File: config.mk
export PLATFORM = ihp-sg13g2
export DESIGN_NAME = lc3_mem_ctrl
export DESIGN_NICKNAME = d
export VERILOG_FILES = /design/src/rtl/lc3_mem_ctrl.sv
export SDC_FILE = /design/constraint.sdc
export NUM_CORES = 1
export LEC_CHECK = 0
export ABC_AREA = 1
export BUFFER_PORTS_ARGS = -buffer_cell sg13g2_buf_2
export CAP_MARGIN = 15
export CORE_MARGIN = 18
export CORE_UTILIZATION = 51
export DETAILED_ROUTE_END_ITERATION = 10
export PLACE_DENSITY_LB_ADDON = 0.15
export SYNTH_ARGS = -nofsm -noshare
export SYNTH_HDL_FRONTEND = slang
export SYNTH_SLANG_ARGS = --single-unit
File: constraint.sdc
create_clock -name CLK -period 1.7 [get_ports CLK]
set_input_delay 0.17 -clock CLK [delete_from_list [all_inputs] [get_ports CLK]]
set_output_delay 0.17 -clock CLK [all_outputs]
set_load 0.02 [all_outputs]
File: src/rtl/lc3_mem_ctrl.sv
`timescale 1ns/1ps
// LC-3 memory access controller: owns MAR/MDR, sequences the single-port RAM
// and serves the KBSR/KBDR/DSR/DDR device registers on the I/O page.
module lc3_mem_ctrl #(
  parameter int unsigned TIMEOUT = 8,
  parameter logic [15:0] IO_BASE = 16'hFE00
) (
  input  logic        CLK,
  input  logic        RST,
  input  logic [15:0] BUS_IN,
  input  logic        MAR_LD,
  input  logic        MDR_LD,
  input  logic        MEM_EN,
  input  logic        RW,
  output logic [15:0] MDR_OUT,
  output logic        R,
  output logic        ERR,
  output logic [15:0] RAM_ADDR,
  output logic [15:0] RAM_DIN,
  output logic        RAM_CS,
  output logic        RAM_WE,
  input  logic [15:0] RAM_DOUT,
  input  logic        RAM_READY,
  input  logic [7:0]  KB_DATA,
  input  logic        KB_STROBE,
  output logic [7:0]  DISP_DATA,
  output logic        DISP_STROBE,
  input  logic        DISP_ACK
);

  localparam int unsigned DW    = 16;
  localparam int unsigned CW    = 8;
  localparam int unsigned CNT_W = $clog2(TIMEOUT + 1);

  localparam logic [DW-1:0] KBSR_A = IO_BASE;
  localparam logic [DW-1:0] KBDR_A = IO_BASE + 16'd2;
  localparam logic [DW-1:0] DSR_A  = IO_BASE + 16'd4;
  localparam logic [DW-1:0] DDR_A  = IO_BASE + 16'd6;

  typedef enum logic [2:0] {
    IDLE    = 3'd0,
    RD_REQ  = 3'd1,
    RD_WAIT = 3'd2,
    WR_REQ  = 3'd3,
    IO_RD   = 3'd4,
    IO_WR   = 3'd5,
    DONE    = 3'd6
  } state_t;

  state_t          state, state_n;
  logic [DW-1:0]   mar, mar_n;
  logic [DW-1:0]   mdr, mdr_n;
  logic [CNT_W-1:0] cnt, cnt_n;
  logic            kbrdy, kbrdy_n;
  logic [CW-1:0]   kb_reg, kb_reg_n;
  logic            drdy, drdy_n;
  logic [CW-1:0]   disp_data, disp_data_n;
  logic            err_n, dstb_n;
  logic            r_q, err_q, cs_q, we_q, dstb_q;
  logic            is_io;

  assign is_io = (mar >= IO_BASE);

  // State, datapath registers and registered handshake outputs
  always_ff @(posedge CLK or posedge RST) begin
    if (RST) begin
      state     <= IDLE;
      mar       <= '0;
      mdr       <= '0;
      cnt       <= '0;
      kbrdy     <= 1'b0;
      kb_reg    <= '0;
      drdy      <= 1'b1;
      disp_data <= '0;
      r_q       <= 1'b0;
      err_q     <= 1'b0;
      cs_q      <= 1'b0;
      we_q      <= 1'b0;
      dstb_q    <= 1'b0;
    end else begin
      state     <= state_n;
      mar       <= mar_n;
      mdr       <= mdr_n;
      cnt       <= cnt_n;
      kbrdy     <= kbrdy_n;
      kb_reg    <= kb_reg_n;
      drdy      <= drdy_n;
      disp_data <= disp_data_n;
      r_q       <= (state_n == DONE);
      err_q     <= err_n;
      cs_q      <= (state_n == RD_REQ) || (state_n == WR_REQ);
      we_q      <= (state_n == WR_REQ);
      dstb_q    <= dstb_n;
    end
  end

  // Next-state and register update logic
  always_comb begin
    state_n     = state;
    mar_n       = mar;
    mdr_n       = mdr;
    cnt_n       = cnt;
    kbrdy_n     = kbrdy;
    kb_reg_n    = kb_reg;
    drdy_n      = drdy;
    disp_data_n = disp_data;
    err_n       = 1'b0;
    dstb_n      = 1'b0;

    // Device-side events are accepted in any state; FSM actions below may override
    if (KB_STROBE) begin
      kb_reg_n = KB_DATA;
      kbrdy_n  = 1'b1;
    end
    if (DISP_ACK) begin
      drdy_n = 1'b1;
    end

    case (state)
      IDLE: begin
        if (MAR_LD) mar_n = BUS_IN;
        if (MDR_LD) mdr_n = BUS_IN;
        if (MEM_EN) begin
          if (RW) state_n = is_io ? IO_WR : WR_REQ;
          else    state_n = is_io ? IO_RD : RD_REQ;
        end
      end
      RD_REQ: begin
        cnt_n   = '0;
        state_n = RD_WAIT;
      end
      RD_WAIT: begin
        if (RAM_READY) begin
          mdr_n   = RAM_DOUT;
          state_n = DONE;
        end else if (cnt == CNT_W'(TIMEOUT - 1)) begin
          mdr_n   = '0;
          err_n   = 1'b1;
          state_n = DONE;
        end else begin
          cnt_n = cnt + CNT_W'(1);
        end
      end
      WR_REQ: begin
        state_n = DONE;
      end
      IO_RD: begin
        if (mar == KBSR_A) begin
          mdr_n = {kbrdy, 15'b0};
        end else if (mar == KBDR_A) begin
          mdr_n = {8'h00, kb_reg};
          // A strobe landing on this read keeps the fresh character flagged
          if (!KB_STROBE) kbrdy_n = 1'b0;
        end else if (mar == DSR_A) begin
          mdr_n = {drdy, 15'b0};
        end else begin
          mdr_n = '0;
        end
        state_n = DONE;
      end
      IO_WR: begin
        if ((mar == DDR_A) && drdy) begin
          disp_data_n = mdr[CW-1:0];
          dstb_n      = 1'b1;
          drdy_n      = 1'b0;
        end
        state_n = DONE;
      end
      DONE: begin
        if (!MEM_EN) state_n = IDLE;
      end
      default: begin
        state_n = IDLE;
      end
    endcase
  end

  assign MDR_OUT     = mdr;
  assign RAM_ADDR    = mar;
  assign RAM_DIN     = mdr;
  assign R           = r_q;
  assign ERR         = err_q;
  assign RAM_CS      = cs_q;
  assign RAM_WE      = we_q;
  assign DISP_DATA   = disp_data;
  assign DISP_STROBE = dstb_q;

endmodule

* After elaboration in Yosys (flattened, before gate mapping)
Cells that the tools add are included.
** Operators by class
- Order comparisons :: 1
- Muxes and demuxes :: 31
- Equal/unequal tests :: 18
- Reduce and logical (&&, ||, !) cells :: 10
- $add $sub $neg :: 1
** Operators with widths (number)
- two-way mux 16 bit :: 6
- equality test 16 bit, second input constant :: 4
- case mux 16 bit (3 select lines) :: 1
- two-way mux 3 bit :: 7
- >= comparator 16 bit, second input constant :: 1
- case mux 3 bit (5 select lines) :: 1
- two-way mux 1 bit :: 13
- equality test 3 bit, second input constant :: 4
- equality test 3 x 2 -> 1 bit, second input constant :: 3
- two-way mux 4 bit :: 2
- case mux 4 bit (2 select lines) :: 1
- equality test 3 x 1 -> 1 bit, second input constant :: 2
- != test 2 bit, second input constant :: 3
- AND reduction 3 bit :: 2
- adder 4 x 1 -> 4 bit, second input constant :: 1
- equality test 4 x 3 -> 1 bit, second input constant :: 1
- AND reduction 2 bit :: 2
- logical NOT 3 bit :: 1
- != test 3 bit, second input constant :: 1
- nonzero test 3 bit :: 1
- OR reduction 3 bit :: 1
- nonzero test 2 bit :: 1
- logical AND 1 bit :: 1
- logical OR 1 bit :: 1
** Storage, ports and cells
- Logic and storage cells :: 74
- Input bits :: 49
- Bits in registers :: 62
- Output and inout port bits :: 61

* Depth between registers and ports, before layout
Gate-level depths: netlist of the first run.
- Depth after elaboration :: 7
- Depth in mapped cells :: 9
- Gate-level depth less buffers :: 8

* Worst setup path after synthesis of the first run
OpenSTA, ideal clock, no wires.
- Path type :: reg2reg
- Start point :: reg mar[15] (netlist: RAM_ADDR[15])
- End point :: reg disp_data[0] (netlist: DISP_DATA[0])
- Arrival :: 0.938 ns
- Library setup time :: 0.123 ns
- Setup slack :: 0.640 ns
- Cell stages (with the launch flop) :: 9
- Required time :: 1.577 ns
- Buffers on the path :: 1
- Clock period less this slack :: 1.060 ns
- Path through :: dfrbpq_1 > nand2_1 > nor2_1 > nand3_1 > nor2_2 > nand2_2 > buf_4 > nor2_2 > a21oi_1
** Between the ends
- Cells in the longest elaborated chain, start to end :: 3
** RTL lines
- from (decl) :: line 51 : logic [DW-1:0] mar, mar_n;
- from (signal assigned) :: line 82 : mar <= mar_n;
- equality test 16 bit :: line 162 : if ((mar == DDR_A) && drdy) begin
- logical AND 1 bit :: line 162
- AND reduction 2 bit (no line)
- to (signal assigned) :: line 88 : disp_data <= disp_data_n;
- to (decl) :: line 57 : logic [CW-1:0] disp_data, disp_data_n;
Every way passes these cells.
A chain may end at the register's enable or synchronous reset.

* Final worst setup path of the first run
- Start point :: reg state[0]
- End point :: reg mdr[3] (netlist: MDR_OUT[3])
** Between the ends
- Cells in the longest elaborated chain, start to end :: 3
- Elaborated cells between the ends (all ways) :: 8
- Classes of those cells :: eq/ne: 4; mux: 1; reduce/logical: 3
** RTL lines
- from (decl) :: line 50 : state_t state, state_n;
- from (signal assigned) :: line 81 : state <= state_n;
- equality test 3 x 2 -> 1 bit (tied with other cells) :: line 119 : case (state)
- != test 3 bit (no line) (tied with other cells)
- AND reduction 3 bit (no line)
- to (signal assigned) :: line 83 : mdr <= mdr_n;
- to (decl) :: line 52 : logic [DW-1:0] mdr, mdr_n;
Several ways; a longest one is shown, not always the timed one.

==> out/results.tsv, run 1 <==
metric	value	unit
die_x	138	µm
clkSlewWorstSetupHoldPaths	0.03	ns
nFillCells	530	
violations	fanout limit	
arrival	1.46	ns
slowest_stage	dfrbpq_1	
ff2ff_setup_slack	0.44	ns
syn_area	5330	µm²
drt-total-wl	11800	µm
ant_nets	0	
post-route-period-util	74.3	%
gp_congestion	0.542	
vdd_drop_max	0.00751	V
grt_pass1_wl	18400	µm
fmax	0.791	GHz
pre_cts_slack	0.467	ns
syn_area_per_cell	16.2	µm²
final.min_clock_period	1.26	ns
crit_family	simple AND/OR/NAND/NOR gates	
drive_gt1_share	29.2	%
cts_resized	0	
regArea	3040	µm²
r2r_start	state[0]	
clock_sinks	62	
vias_per_cell	5.46	
power	0.00578	W
cts_buffer_depth	2	
drt-initial-drc-count	196	
p_leak	245	nW
vias	2521	
crit_cells	9	
cp_max_fo	7	
io_pins	110	
wl_metal3	4900	µm
path_cells	nor2_1 > nand2_1 > nor2_1 > nor2_1 > nand2_2 > inv_2 > buf_1 > nor2_1 > a21oi_1	
critical_path_required	1.89	ns
multi_input_area	1840	µm²
cts_buffers	17	
rsz0062_at_grt	false	
io_buffers	109	
tapCellCount	0	
tightest_slew	0.280	ns
p_per_area	860	nW/µm²
seq_area_frac_synth	57.0	%
hold_ws	0.0265	ns
reg2reg_to	MDR_OUT[3]	
cts_tree	built	
diodes	0	
status	finished, violations left	
critPathCapture	MDR_OUT[3]	
setup_viol_count_final	0	
antenna_found_initial	0	
start_util	53.2	%
dp_hpwl	9540	µm
finClkSkew	0.00576	ns
yosysUniqueCellTypes	24	
synth_warnings	1	
synth_nets	378	
dp.cells	440	
ys_seq_elements	62	
clk_latency	0.33	ns
dieArea	19100	µm²
area_growth	26.2	%
finalNonFillerCells	462	
grt_max_degree	17	
drc	0	
post_drt_wl_per_cell	25.6	µm
netlist_instances	329	
drv_fanout	1	
crit_buf_inv	2	
cp_common_cell	nor2_1	
htree_levels	4	
wl_metal4	299	µm
finalHoldViolations	0	
holdCritStartpoint	BUS_IN[9]	
critPathKind	flop to flop	
critical-path-max-stage-delay	0.23	ns
cts_hold_buf	2	
reg2reg_depth	9	
die-height	138	µm
gr-total-overflow	0	
nNetsFinal	511	
cts-root-buf	buf_4	
track_usage	8.79	%
crit_path_end_kind	flop	
cts_setup_buffers	0	
start_kind	flop	
fin_ws	0.437	ns
num_rows	26	
wl_metal2	6600	µm
finalMaxSlewViolations	0	
core_area	10000	µm²
dr.pass1.iters	4	
slew_headroom	88.8	%
cp-startpoint	state[0]	
setup_tns	0	ns
grt_pass1_vias	2714	
maxCapViolations	0	
min_path_type	primary input to flop	
## cells in the mapped netlist
cell type  instances  area (µm²)
a21o_1             3        38.1
a21oi_1           34         308
a22oi_1            7        75.9
and2_1             1        9.07
buf_1             19         138
buf_2              1        9.07
buf_4              1        14.5
buf_8              3        70.8
dfrbpq_1          62        3040
inv_1             38         207
inv_2              1        7.26
mux2_1            11         200
nand2_1           38         276
nand2_2            3        32.7
nand2b_1           6        54.4
nand3_1           18         163
nor2_1            50         363
nor2_2             3        32.7
nor2b_1            1        9.07
nor2b_2            1        12.7
nor3_1             3        27.2
nor3_2             1        16.3
o21ai_1           23         209
xor2_1             1        14.5
## tightest hold or removal path, delay by kind of cell
family,cells,cell delay (ns)
buf+inv,1,0.06
simple gates,1,0.06
compound gates,1,0.03
## kinds of logic after synthesis
kind of cell              count (synthesis)  synth area share (%)
DFF                                      62                  57.0
and+or+nand+nor                         125                  18.7
muxes                                    11                  3.75
buffers and inverters                    63                  8.38
xor gates and xnor gates                  1                 0.273
AOI/OAI and AO/OA                        67                  11.9
## worst min-delay path by stage
stage,to,slack [ns],cells past startpoint
2_1_floorplan,ERR,0.23,1
3_3_place_gp,cnt[3],0.27,2
3_5_place_dp,DISP_DATA[6],0.28,2
4_1_cts,RAM_ADDR[9],0.02,3
5_1_grt,RAM_ADDR[8],0.008,3
6_report,RAM_ADDR[9],0.03,3
## stage by stage
stage	utilization [%]	cell area [µm²]
finish	67.2	6720
global route	67.2	6720
CTS	67.1	6710
detailed placement	62.7	6270
global placement	62.7	6270
floorplan	-	5330
## metal layers
layer | track usage (%) | share of wire (%) | vias up
Metal1 | - | - | 1373
Metal2 | 23.4 | 56 | 1086
Metal3 | 13.1 | 41 | 60
Metal4 | 0 | 2.5 | 2
Metal5 | 0 | 0.11 | -
## report_power, final
group / switching [W] / internal (W)
Clock: 0.000403 / 0.000710
Sequential: 0.000268 / 0.00262
Combinational: 0.00111 / 0.000672
Total: 0.00178 / 0.00400
## layout make-up
cell class / instances / area share (%)
clock buffers: 17 / 5.83
clock inverters: 2 / 0.162
inverters: 39 / 3.18
multi-input cells: 204 / 27.4
flip-flops and latches: 62 / 45.2
repair buffers: 138 / 18.2
## layout by cell type (no fill, tap or decap)
cell,count
a21oi_1,34
nor2_1,50
inv_2,1
inv_1,40
and2_1,1
mux2_1,11
buf_4,1
buf_8,16
nand2_1,38
nor2_2,3
buf_1,26
nor2b_1,1
nor3_1,3
nand3_1,18
o21ai_1,23
a21o_1,3
dlygate4sd3_1,3
a22oi_1,7
nor3_2,1
dfrbpq_1,62
nand2_2,3
nand2b_1,6
xor2_1,1
buf_2,109
nor2b_2,1
No activity file was read; power rests on OpenSTA's default activity.
==> run 2: changes to the inputs <==
==> constraint.sdc (replaced) <==
create_clock -name CLK -period 1.3 [get_ports CLK]
set_input_delay 0.13 -clock CLK [delete_from_list [all_inputs] [get_ports CLK]]
set_output_delay 0.13 -clock CLK [all_outputs]
set_load 0.02 [all_outputs]
==> run 2 against run 1 <==
Worst setup slack worse by 0.34 ns. Register-to-register slack worse by 0.34 ns. The flow still finishes with violations (fanout limit). Largest power group unchanged. Highest routed layer unchanged. Flip-flop and latch count unchanged. Clock skew shrank 0.0026 ns. Largest cell class unchanged. Die area stayed put.
==> out/results.tsv, run 2 (synthesis gave the netlist of run 1 again) <==
metric	value	unit	change
setup_viol_count_final	0		unchanged
crit_buf_inv	1		-1
arrival	1.40	ns	-0.06 ns
cp_max_fo	7		unchanged
vdd_drop_max	0.00835	V	+11%
dieArea	19100	µm²	unchanged
drt-initial-drc-count	175		-11%
grt_pass1_wl	18300	µm	-0.86%
reg2reg_depth	6		-3
cts_buffer_depth	2		unchanged
area_growth	33.7	%	
die_x	138	µm	unchanged
finalHoldViolations	0		unchanged
gp_congestion	0.522		-3.7%
die-height	138	µm	unchanged
final.min_clock_period	1.20	ns	-0.0639 ns
critical_path_required	1.50	ns	-0.39 ns
path_cells	nor3_2 > nand3_1 > nor2_2 > buf_1 > nand3_1 > a21oi_1		
dr.pass1.iters	4		unchanged
io_pins	110		unchanged
clk_latency	0.32	ns	about the same
vias_per_cell	5.41		-0.93%
tapCellCount	0		unchanged
slowest_stage	dfrbpq_1		
maxCapViolations	0		unchanged
p_switching	0.00234	W	+31%
layout_commonest_cell	buf_2		
internal_power	0.00531	W	+33%
clkSlewWorstSetupHoldPaths	0.03	ns	about the same
antenna_found_initial	0		unchanged
wl_metal4	307	µm	+2.7%
slew_headroom	90.4	%	+1.5 points
crit_family	simple AND/OR/NAND/NOR gates		
mostFrequentLayoutCells	111 x buf_2, 62 x dfrbpq_1, 49 x nor2_1		
place_area	6350	µm²	+1.3%
cts-root-buf	buf_4		
gr-total-overflow	0		unchanged
io_buffers	109		unchanged
holdPathStages	3		unchanged
pwr-share-seq	49.6	%	-0.3 points
nNetsFinal	534		+4.5%
wl_metal3	4990	µm	+1.9%
grt_max_degree	17		unchanged
dp_hpwl	9440	µm	-1.1%
critical-path-max-stage-delay	0.20	ns	-0.03 ns
p_per_area	1070	nW/µm²	+25%
violations	fanout limit		
drc	0		unchanged
p_leak	231	nW	-5.6%
setup_tns	0	ns	unchanged
drv_fanout	1		unchanged
grt_pass1_vias	2680		-1.3%
drt-total-wl	12000	µm	+1.3%
crit_cells	6		-3
tightest_slew	0.241	ns	-0.0387 ns
ff2ff_setup_slack	0.10	ns	-0.34 ns
combPwrFrac	31.5	%	+0.7 points
min_path_type	primary input to flop		
crit_path_end_kind	flop		
track_usage	8.72	%	-0.068 points
cts_setup_buffers	0		unchanged
cts_buffers	17		unchanged
start_kind	flop		
clock_sinks	62		unchanged
critPathKind	flop to flop		
htree_levels	4		unchanged
post-route-period-util	92.3	%	+18 points
cp_common_cell	nand3_1		
finalMaxSlewViolations	0		unchanged
status	finished, violations left		
power	0.00765	W	+32%
rsz0062_at_grt	false		
diodes	0		unchanged
core_area	10000	µm²	unchanged
fmax	0.834	GHz	+5.3%
drive_gt1_share	29.7	%	+0.47 points
p_sw_share	30.6	%	-0.24 points
finClkSkew	0.00316	ns	-0.00260 ns
post_drt_wl_per_cell	24.7	µm	-3.5%
power_frac_clock	18.8	%	-0.5 points
final_area	7120	µm²	+5.9%
cts_tree	built		
wl_metal2	6620	µm	+0.30%
num_rows	26		unchanged
vias	2622		+4.0%
start_util	53.2	%	unchanged
ant_nets	0		unchanged
-- run 2: changes by cell type in the layout (fill, tap and decap cells not counted), sizes merged --
cell	change
buf	+4
dlygate4sd3	+19
-- run 2: final timing paths --
check | start | end
max in group asynchronous | RST | R
min in group asynchronous | RST | RAM_ADDR[6]
worst min register to register | DISP_DATA[6] | DISP_DATA[6]
worst max-delay path | RAM_ADDR[7] | MDR_OUT[3]
worst max register to register | RAM_ADDR[7] | MDR_OUT[3]
worst min-delay path | BUS_IN[15] | RAM_ADDR[15]
-- run 2: cell type report --
cell class / count / area [µm²]
Clock inverter: 2 / 10.9
Sequential cell: 62 / 3040
Multi-Input combinational cell: 204 / 1850
Timing Repair Buffer: 161 / 1620
Fill cell: 480 / 2880
Inverter: 39 / 216
Clock buffer: 17 / 392
-- run 2: metal layers --
metal / global-route usage [%] / vias to the layer above / part of all wire [%]
Metal5: 0 / - / 0.37
Metal2: 23.5 / 1145 / 55
Metal1: - / 1419 / -
Metal3: 12.8 / 56 / 42
Metal4: 0 / 2 / 2.6
-- run 2: power groups by stage --
stage	logic (W)	clock network (W)	registers (W)
floorplan	0.00131	0	0.00397
global placement	0.00234	0	0.00380
detailed placement	0.00237	0	0.00382
CTS	0.00243	0.00146	0.00380
global route	0.00266	0.00154	0.00387
finish	0.00241	0.00144	0.00380
-- run 2: stage by stage --
| step | instances | utilization, % | hold slack (ns) | worst slack, ns |
|---|---|---|---|---|
| after global placement | 444 | 63.5 | 0.270 | 0.171 |
| after global routing | 485 | 71.2 | 0.00207 | 0.00277 |
| after floorplan | 329 | - | 0.189 | 0.240 |
| after CTS | 482 | 70.6 | 0.000329 | 0.0922 |
| final | 485 | 71.2 | 0.00747 | 0.100 |
| after detailed placement | 444 | 63.5 | 0.270 | 0.120 |
-- run 2: what timing repair did --
item	in CTS	in global routing
endpoints found under the setup margin	0	9
resized for setup	0	2
hold buffers	19	3
endpoints found under the hold margin	20	3
-- run 2: worst register-to-register path: stages (launching register included) --
cell and delay [ns]:
dfrbpq_1 0.20, nor3_2 0.16, nand3_1 0.17, nor2_2 0.15, buf_1 0.18, nand3_1 0.11, a21oi_1 0.09
==> run 3: changes to the inputs <==
--- a/config.mk
+++ b/config.mk
@@ -6,10 +6,12 @@
 export NUM_CORES = 1
 export LEC_CHECK = 0
 export ABC_AREA = 1
+export ABC_CLOCK_PERIOD_IN_PS = 1300
 export BUFFER_PORTS_ARGS = -buffer_cell sg13g2_buf_2
 export CAP_MARGIN = 15
 export CORE_MARGIN = 18
-export CORE_UTILIZATION = 51
+export CORE_UTILIZATION = 52
+export CTS_BUF_LIST = sg13g2_buf_8
 export DETAILED_ROUTE_END_ITERATION = 10
 export PLACE_DENSITY_LB_ADDON = 0.15
 export SYNTH_ARGS = -nofsm -noshare
==> run 3 against run 2 <==
Critical endpoint is now MDR_OUT[10]. The run still ends with fanout limit unresolved. Sequential power hardly changed. First-iteration DRC count rose by 1.1%. Utilization is 3.0 points lower.
==> out/results.tsv, run 3 (synthesis gave the netlist of run 1 again) <==
metric	value	unit	change
status	finished, violations left		
violations	fanout limit		
holdPathStages	2		-1
post-route-period-util	88.6	%	-3.7 points
fmax	0.868	GHz	+4.1%
clock_sinks	62		unchanged
drv_fanout	1		unchanged
setup_viol_count_final	0		unchanged
post_drt_wl_per_cell	24.8	µm	+0.62%
wl_metal3	5130	µm	+2.7%
nFillCells	504		+5.0%
nNetsFinal	515		-3.6%
gr-total-overflow	0		unchanged
io_pins	110		unchanged
finClkSkew	0.00228	ns	-0.000873 ns
vias	2550		-2.7%
core_area	9910	µm²	-0.94%
slew_headroom	90.3	%	about the same
start_util	53.8	%	+0.51 points
wl_metal4	264	µm	-14%
critical_path_required	1.39	ns	-0.11 ns
final.min_clock_period	1.15	ns	-0.0478 ns
layout_commonest_cell	buf_2		
grt_pass1_wl	17700	µm	-3.2%
drive_gt1_share	31.3	%	+1.6 points
clkSlewWorstSetupHoldPaths	0.03	ns	about the same
cts-root-buf	buf_8		
maxCapViolations	0		unchanged
die-height	137	µm	-0.72%
antenna_found_initial	0		unchanged
power_frac_clock	19.5	%	+0.7 points
die_x	137	µm	-0.72%
setup_tns	0	ns	unchanged
drc	0		unchanged
finalHoldViolations	0		unchanged
crit_path_end_kind	flop		
internal_power	0.00527	W	-0.77%
p_per_area	1120	nW/µm²	+4.7%
clk_latency	0.22	ns	-0.10 ns
track_usage	8.55	%	-0.18 points
dieArea	18800	µm²	-1.4%
num_rows	26		unchanged
min_path_type	primary input to flop		
critPathKind	flop to flop		
reg2reg_depth	9		+3
cts_buffers	17		unchanged
drt-total-wl	11600	µm	-3.3%
tightest_slew	0.243	ns	+0.00135 ns
arrival	1.25	ns	-0.15 ns
vdd_drop_max	0.0105	V	+26%
power	0.00760	W	-0.62%
p_switching	0.00233	W	-0.28%
start_kind	flop		
p_sw_share	30.7	%	+0.10 points
vias_per_cell	5.47		+1.2%
cp_max_fo	8		+1
grt_pass1_vias	2604		-2.8%
dr.pass1.iters	4		unchanged
htree_levels	4		unchanged
cts_tree	built		
rsz0062_at_grt	false		
dp_hpwl	9310	µm	-1.4%
p_leak	236	nW	+2.1%
gp_congestion	0.555		+6.4%
drt-initial-drc-count	177		+1.1%
io_buffers	109		unchanged
pwr-share-seq	49.7	%	about the same
ant_nets	0		unchanged
area_growth	26.9	%	
finalMaxSlewViolations	0		unchanged
wl_metal2	6180	µm	-6.7%
grt_max_degree	17		unchanged
diodes	0		unchanged
mostFrequentLayoutCells	116 x buf_2, 62 x dfrbpq_1, 49 x nor2_1		
combPwrFrac	30.8	%	-0.7 points
cts_buffer_depth	2		unchanged
tapCellCount	0		unchanged
final_core_util	68.2	%	-3.0 points
## run 3: cell types whose count changed in the layout (fill, tap and decap cells not counted)
cell	change
dlygate4sd3_1	-22
buf_2	+5
buf_4	-3
buf_1	+2
buf_8	-1
nand2_1	-1
nand2_2	+1
## run 3: repair_timing
action	CTS	global route
endpoints found under the hold margin	0	0
resized for setup	0	4
setup endpoints to repair	0	14
setup buffers	0	3
hold buffers	0	0
## run 3: final timing paths
check / start / end / slack [ns]
max: cnt[0] / MDR_OUT[10] / 0.15
max reg2reg: cnt[0] / MDR_OUT[10] / 0.15
max in group asynchronous: RST / DISP_DATA[1] / 0.68
min reg2reg: DISP_DATA[4] / DISP_DATA[4] / 0.28
min in group asynchronous: RST / RAM_ADDR[6] / 0.17
min: DISP_ACK / drdy / 0.04
## run 3: power by group through the flow
stage	clock, W	combinational (W)	sequential, W
floorplan	0	0.00131	0.00397
global placement	0	0.00230	0.00379
detailed placement	0	0.00234	0.00380
CTS	0.00150	0.00236	0.00378
global route	0.00159	0.00258	0.00385
finish	0.00148	0.00234	0.00377
## run 3: per-layer routing
layer	GRT usage (%)	vias to the layer above	share of wire [%]
Metal1	-	1376	-
Metal2	21.6	1140	53
Metal3	13.5	34	44
Metal4	0.147	0	2.3
Metal5	0	-	0
## run 3: layout make-up
type / instances / area [µm²] / area share [%]
clock buffer: 17 / 401 / 5.93
clock inverter: 2 / 10.9 / 0.161
inverter: 39 / 216 / 3.19
multi-input combinational: 204 / 1850 / 27.4
sequential: 62 / 3040 / 44.9
timing repair buffer: 142 / 1240 / 18.4
## run 3: stage by stage
step / cell area, µm² / hold slack [ns] / std cells / worst slack, ns
after floorplan: 5330 / 0.189 / 329 / 0.240
after global placement: 6310 / 0.267 / 444 / 0.165
after detailed placement: 6310 / 0.270 / 444 / 0.119
after CTS: 6720 / 0.0362 / 463 / 0.120
after global routing: 6760 / 0.0401 / 466 / 0.00220
final: 6760 / 0.0429 / 466 / 0.148
## run 3: critical path: stages (launching register included)
cell,delay (ns)
dfrbpq_1,0.22
nand2_1,0.10
inv_1,0.04
nand3_1,0.11
nand2_1,0.07
nand2_2,0.10
inv_2,0.06
buf_1,0.17
nor2_1,0.07
a21oi_1,0.07
